[src/rtl/tile_row_serializer.sv]
// Parallel-in/serial-out tile row serializer with a one-row holding register for gap-free rows.
// Optional horizontal flip when TILE_HFLIP_EN is defined; otherwise row_flip is ignored.
module tile_row_serializer #(
  parameter int PIX_W       = 2,
  parameter int PIX_PER_ROW = 8
) (
  input  logic                         clk,
  input  logic                         reset,
  input  logic                         clr,
  input  logic [PIX_W*PIX_PER_ROW-1:0] row_data,
  input  logic                         row_flip,
  input  logic                         row_valid,
  output logic                         row_ready,
  input  logic                         pix_en,
  output logic [PIX_W-1:0]             pix_out,
  output logic                         pix_valid,
  output logic                         row_last,
  output logic                         underrun
);

  localparam int ROW_W = PIX_W * PIX_PER_ROW;
  localparam int IDX_W = $clog2(PIX_PER_ROW);
  localparam logic [IDX_W-1:0] IDX_LAST = IDX_W'(PIX_PER_ROW - 1);

  typedef enum logic {EMPTY, SHIFT} state_t;

  state_t           state_q, state_d;
  logic [IDX_W-1:0] idx_q, idx_d;
  logic [ROW_W-1:0] sh_q, sh_d;
  logic [ROW_W-1:0] hold_q;
  logic             hold_full_q, hold_full_d;
  logic             underrun_q, underrun_d;
  logic [ROW_W-1:0] load_row;
  logic             accept, xfer, at_last;

  assign row_ready = ~hold_full_q & ~reset;
  assign accept    = row_valid & row_ready & ~clr;
  assign at_last   = (idx_q == IDX_LAST);
  // Refill from hold when idle, or exactly as the last pixel of the current row is consumed.
  assign xfer      = ~clr & hold_full_q &
                     ((state_q == EMPTY) | (pix_en & at_last));

`ifdef TILE_HFLIP_EN
  logic             hold_flip_q;
  logic [ROW_W-1:0] hold_rev;

  for (genvar i = 0; i < PIX_PER_ROW; i++) begin : g_rev
    assign hold_rev[i*PIX_W +: PIX_W] = hold_q[(PIX_PER_ROW-1-i)*PIX_W +: PIX_W];
  end

  always_ff @(posedge clk or posedge reset) begin
    if (reset)       hold_flip_q <= 1'b0;
    else if (accept) hold_flip_q <= row_flip;
  end

  assign load_row = hold_flip_q ? hold_rev : hold_q;
`else
  logic unused_row_flip;
  assign unused_row_flip = row_flip;
  assign load_row        = hold_q;
`endif

  always_ff @(posedge clk or posedge reset) begin
    if (reset) begin
      state_q     <= EMPTY;
      idx_q       <= '0;
      sh_q        <= '0;
      hold_q      <= '0;
      hold_full_q <= 1'b0;
      underrun_q  <= 1'b0;
    end else begin
      state_q     <= state_d;
      idx_q       <= idx_d;
      sh_q        <= sh_d;
      hold_full_q <= hold_full_d;
      underrun_q  <= underrun_d;
      if (accept) hold_q <= row_data;
    end
  end

  always_comb begin
    state_d     = state_q;
    idx_d       = idx_q;
    sh_d        = sh_q;
    hold_full_d = hold_full_q;
    underrun_d  = underrun_q;
    if (clr) begin
      state_d     = EMPTY;
      idx_d       = '0;
      hold_full_d = 1'b0;
      underrun_d  = 1'b0;
    end else begin
      if (pix_en && state_q == EMPTY) underrun_d = 1'b1;
      if (accept) hold_full_d = 1'b1;
      if (xfer) begin
        sh_d        = load_row;
        idx_d       = '0;
        state_d     = SHIFT;
        hold_full_d = 1'b0;
      end else if (state_q == SHIFT && pix_en) begin
        sh_d = sh_q >> PIX_W;
        if (at_last) begin
          state_d = EMPTY;
          idx_d   = '0;
        end else begin
          idx_d = idx_q + 1'b1;
        end
      end
    end
  end

  assign pix_valid = (state_q == SHIFT);
  assign pix_out   = pix_valid ? sh_q[PIX_W-1:0] : '0;
  assign row_last  = pix_valid & at_last;
  assign underrun  = underrun_q;

endmodule

[config.mk]
export PLATFORM = ihp-sg13g2
export DESIGN_NAME = tile_row_serializer
export DESIGN_NICKNAME = d
export VERILOG_FILES = /design/src/rtl/tile_row_serializer.sv
export SDC_FILE = /design/constraint.sdc
export NUM_CORES = 1
export LEC_CHECK = 0
export BUFFER_PORTS_ARGS = -buffer_cell sg13g2_buf_2
export CORE_MARGIN = 20
export CORE_UTILIZATION = 45
export DETAILED_ROUTE_END_ITERATION = 16
export PLACE_DENSITY = 0.66
export SKIP_LAST_GASP = 1
export SLEW_MARGIN = 10
export SYNTH_ARGS = -nofsm -noshare
export SYNTH_HDL_FRONTEND = slang
export SYNTH_SLANG_ARGS = --single-unit
[constraint.sdc]
create_clock -name clk -period 2.5 [get_ports clk]
set_clock_uncertainty 0.2 [all_clocks]
set_input_delay 0.375 -clock clk [delete_from_list [all_inputs] [get_ports clk]]
set_output_delay 0.375 -clock clk [all_outputs]
set_load 0.02 [all_outputs]
After elaboration in Yosys (flattened, before gate mapping)
Cells that the tools add are included.
W data, S select, Z words.

storage, ports and cells
  output and inout bits = 6
  bits in registers = 38
  input bits = 22
  word-level logic and storage cells = 45

operators by class
  add/subtract/negate cells = 1
  equality and inequality tests = 1
  mux-type cells = 16
  reductions and logical operators = 9
  bitwise operators = 12

operators by type and width
  cell                   number
  $mux W16               2
  $mux W3                4
  $mux W1                9
  $reduce_bool A3 Y1     3
  $and A1 B1 Y1          7
  $not A1 Y1             4
  $reduce_and A2 Y1      2
  $reduce_bool A2 Y1     2
  $add A3 B1 Y3 const B  1
  $eq A3 B3 Y1 const B   1
  $logic_and A1 B1 Y1    2
  $mux W2                1
  $or A1 B1 Y1           1

Longest topological paths before layout
  word-level depth = 7
  depth in mapped cells = 6
  mapped depth without buffers = 3

Least setup slack after synthesis
No wires, ideal clock.

  path kind = in2reg
  start = in reset
  end = reg hold_q[0]
  data arrival time = 1.565 ns
  library setup time = 0.118 ns
  stages = 5
  slack = 0.617 ns
  buffers on the path = 2
  cells stage by stage = inv_1 nand4_1 buf_2 buf_4 mux2_1

on the way
  word-level cells in the longest chain between the ends = 4

ends and longest elaborated chain
  item                        RTL line  text
  start: declaration          8         input logic reset,
  $not A1 Y1                  36        assign row_ready = ~hold_full_q & ~reset;
  $and A1 B1 Y1               36
  $and A1 B1 Y1 (2 in a row)  37        assign accept = row_valid & row_ready & ~clr;
  end signal: assignment      77        if (accept) hold_q <= row_data;
  end: declaration            30        logic [ROW_W-1:0] hold_q;

Every way passes these cells.
A chain may end at the register's enable or synchronous reset.

Worst setup path in the final report
  start = reg state_q (netlist: pix_valid)
  end = reg sh_q[5]

on the way
  word-level cells in the longest chain between the ends = 5

ends and longest elaborated chain
  item                          RTL line  text
  start: declaration            27        state_t state_q, state_d;
  start signal: assignment      72        state_q <= state_d;
  $not A1 Y1                    41        ((state_q == EMPTY) | (pix_en & at_last));
  $or A1 B1 Y1                  41
  $and A1 B1 Y1                 40        assign xfer = ~clr & hold_full_q &
  $reduce_bool A2 Y1 (no line)  --
  $reduce_and A2 Y1 (no line)   --
  end signal: assignment        67        sh_q <= '0;
  end signal: assignment        74        sh_q <= sh_d;
  end: declaration              29        logic [ROW_W-1:0] sh_q, sh_d;

Parallel ways exist; a longest one is shown, timed or not.

==> summary.md <==
| Metric | Value |
|---|---|
| Peak supply drop | about 4.3 mV |
| Die Ht | 129.3 um |
| Vias in the first global route | around 1,600 |
| Worst Path Class, Setup | reg2reg |
| Combinational Power Share | about an eighth |
| RSZ-0062 raised after global routing | false |
| Post-route ant nets | 0 |
| Fmax | roughly 640 MHz |
| Tot GR Track Use | roughly 5.4% |
| Routed WL | between 5000 and 6000 um |
| Diodes inserted | 0 |
| Total negative slack | 0 ns |
| Startpoint types | register |
| Num rows | 22 |
| Crit. End Element | register |
| CTS Root Cell | buf_4 |
| Area Overhead vs Synth | 9.505% |
| Switching portion of total power | 18.79% |
| Share of cells above drive strength 1 | 15.42% |
| Synth Warn # | 1 |
| Syn_nets | about 220 |
| Final hold violation count | 0 |
| Number of synthesized register bits | 38 |
| Routability Congestion | between 0.4 and 0.5 |
| Power per cell area | around 400 mW/mm2 |
| CTS buffer count | 9 |
| Core ar. | ~0.0074 mm2 |
| Number of antenna violations at the first check in global routing | 0 |
| XOR/XNOR share of the synthesized area | 0.4045% |
| Seq/Total Area, Yosys | 51.87% |
| H-tree Lvls | 3 |
| MaxCap Viol Count | 0 |
| Hold_buf cts | 0 |
| Max-slew headroom | between 80% and 90% |
| Worst-path clk slew | about 0.04 ns |
| Largest cells by area after synthesis | dfrbpq_1 52%, and3_1 10%, mux2_1 8.6%, a221oi_1 6.5%, inv_1 5.3% |
| Largest area contributor in the netlist | dfrbpq_1 |
| CP Max Fanout | 8 |
| Initial Util | 48.60% |
| Period utilization | 62.93% |
| Netlist cell types | 22 |
| Worst Hold Slack | 0.08807 ns |
| CTS Sinks | 38 |
| Pin count of the biggest net entering global routing | 9 |
| Clock latency on the worst-skew pair | around 0.22 ns |
| Number of well taps | 0 |
| Max stage delay on crit path | 0.26 ns |
| Simple-gate share of the synthesized area | between 10% and 20% |
| Complex-gate fraction of the synthesized area | a little over an eighth |
| First-pass GRT wire length | 9756 um |
| Crit path top cell by count | buf_1 |
| Critical-path cell list | mux2_1 > buf_1 > buf_2 > buf_1 > and3_1 > a221oi_1 |
| Average size of a mapped cell | 18.50 um2 |
| Metal3 wire length | 2237 um |
| Wirelength per Cell | about 25 um |
| Max-fanout violation count | 0 |
| Tightest Pin Transition | 0.3637 ns |
| Crit path time final | 1.573 ns |
| Max Buffers Root-to-Sink | 2 |
| Critical-path top delay cell | mux2_1 |
| Critical Path AT | about 1.4 ns |
| DR iter-0 viols | 89 |
| Io pins | 28 |
| Die width | 129.3 um |
| Metal4 routed WL | just over 90 um |
| Clk network pwr share | ~18% |
| Leakage | ~0.23 uW |
| # DRC | 0 |
| Post-route setup slack | just over 0.9 ns |
| Internal power | 1249 uW |
| Max-slew violation count | 0 |
| Vias per cell | between 6 and 7 |
| Flop pwr share | between 60% and 70% |
| Yosys top cell area share | ~52% |
| Min-Delay Path Class | reg2reg |
| Main combinational cell family by area after synthesis | simple AND/OR/NAND/NOR gates |
| Setup Buffers After CTS | 0 |
| Switching Power | ~290 uW |
| Port Buf Inserts | 26 |
| DP Worst Slack | between 0.7 and 0.8 ns |
| Outcome | complete, no violations |
| Initial DRT Pass Iterations | 4 |
| CTS resizes | 0 |
| Wire length on Metal2 | about 3600 um |
| Post-DP HPWL | 4638 um |
| Final #Nets | roughly 260 |
| CTS tree | done |
| Multiplexer share of the synthesized area | 8.595% |
| Syn Inst Count | ~190 |
| Setup violators final | 0 |
| Die Area | approximately 0.017 mm2 |
| Total grt overflow | 0 |
| Worst Path Required | around 2.4 ns |
| Mapped cell area | between 0.003 and 0.004 mm2 |
| DR vias | about 1,500 |
==> placed cells by master, fill, tap and decap left out, drive strengths merged <==
cell    instances
a21o            5
a21oi          18
a221oi         16
a22oi           1
and2            3
and3           29
buf            60
dfrbpq         38
inv            38
mux2           17
nand2           1
nand2b          1
nand3           4
nand4           2
nor2            4
o21ai           2
xor2            1
==> worst max-delay path, delay by kind of cell (launching register included) <==
family          cells  cell delay, ns
compound gates      1            0.17
buf+inv             3            0.43
flops               1            0.24
mux                 1            0.26
simple gates        1            0.13
==> sequential cells by signal (all words and copies together), names as in the netlist <==
| signal | cells |
|---|---|
| hold_q | 16 |
| sh_q | 16 |
| idx_q | 3 |
| hold_full_q | 1 |
| pix_valid | 1 |
| underrun | 1 |
==> power groups by stage <==
stage / clock [uW] / combinational [uW] / sequential (uW)
after detailed placement: 0 / 198 / 1080
after floorplan: 0 / 150 / 1060
final: 271 / 200 / 1070
after global routing: 304 / 229 / 1080
after CTS: 278 / 201 / 1070
after global placement: 0 / 185 / 1070
==> through the flow <==
stage / util, % / instances / cell area, um2 / total power, uW
final: 53.22 / 240 / 3930 / 1538
after global routing: 53.22 / 240 / 3930 / 1614
after CTS: 53.22 / 240 / 3930 / 1550
after detailed placement: 51.30 / 229 / 3788 / 1279
after global placement: 51.30 / 229 / 3788 / 1260
after floorplan: - / 194 / 3589 / 1214
==> routing by layer <==
| metal | vias to the layer above | GRT usage (%) | share of wire, % |
|---|---|---|---|
| Metal2 | 671 | 15.20 | 61 |
| Metal4 | 0 | 0 | 1.5 |
| Metal3 | 20 | 7.403 | 38 |
| Metal5 | - | 0 | 0 |
| Metal1 | 794 | - | - |
==> synthesized netlist by cell type <==
library cell   instances
dfrbpq_1              38
inv_1                 35
and3_1                29
a21oi_1               18
mux2_1                17
a221oi_1              16
buf_4                  7
a21o_1                 5
nand3_1                4
nor2_1                 4
and2_1                 3
buf_2                  3
buf_1                  2
buf_8                  2
dlygate4sd1_1          2
nand4_1                2
o21ai_1                2
a22oi_1                1
inv_2                  1
nand2_1                1
nand2b_1               1
xor2_1                 1
==> final timing paths <==
| path | startpoint | to | slack (ns) | depth (start not counted) |
|---|---|---|---|---|
| setup / recovery | pix_valid$_DFFE_PP0P_ | sh_q[5]$_DFFE_PP0P_ | 0.93 | 6 |
| hold / removal | sh_q[3]$_DFFE_PP0P_ | sh_q[3]$_DFFE_PP0P_ | 0.09 | 2 |
| setup reg to reg | pix_valid$_DFFE_PP0P_ | sh_q[5]$_DFFE_PP0P_ | 0.93 | 6 |
| hold reg to reg | sh_q[3]$_DFFE_PP0P_ | sh_q[3]$_DFFE_PP0P_ | 0.09 | 2 |
| max in group asynchronous | reset | hold_q[7]$_DFFE_PP0P_ | 1.26 | 5 |
| min in group asynchronous | reset | hold_full_q$_DFFE_PP0P_ | 0.38 | 3 |
==> cell type report <==
class,count,area (um2)
clock buffers,9,130.6
clock inverters,2,10.89
fillers,424,3455
inverters,36,197.8
multi-input cells,104,1310
flip-flops and latches,38,1862
repair buffers,51,419.1
==> cells by family (layout without fill, tap and decap cells) <==
group                  count (synthesis)  count (layout)
AND/OR/NAND/NOR                       44              44
AO/OA/AOI/OAI                         42              42
multiplexers                          17              17
flip-flops                            38              38
XOR/XNOR                               1               1
buffers and inverters                 52              98
Note: power is estimated with default switching activity, not from simulation.
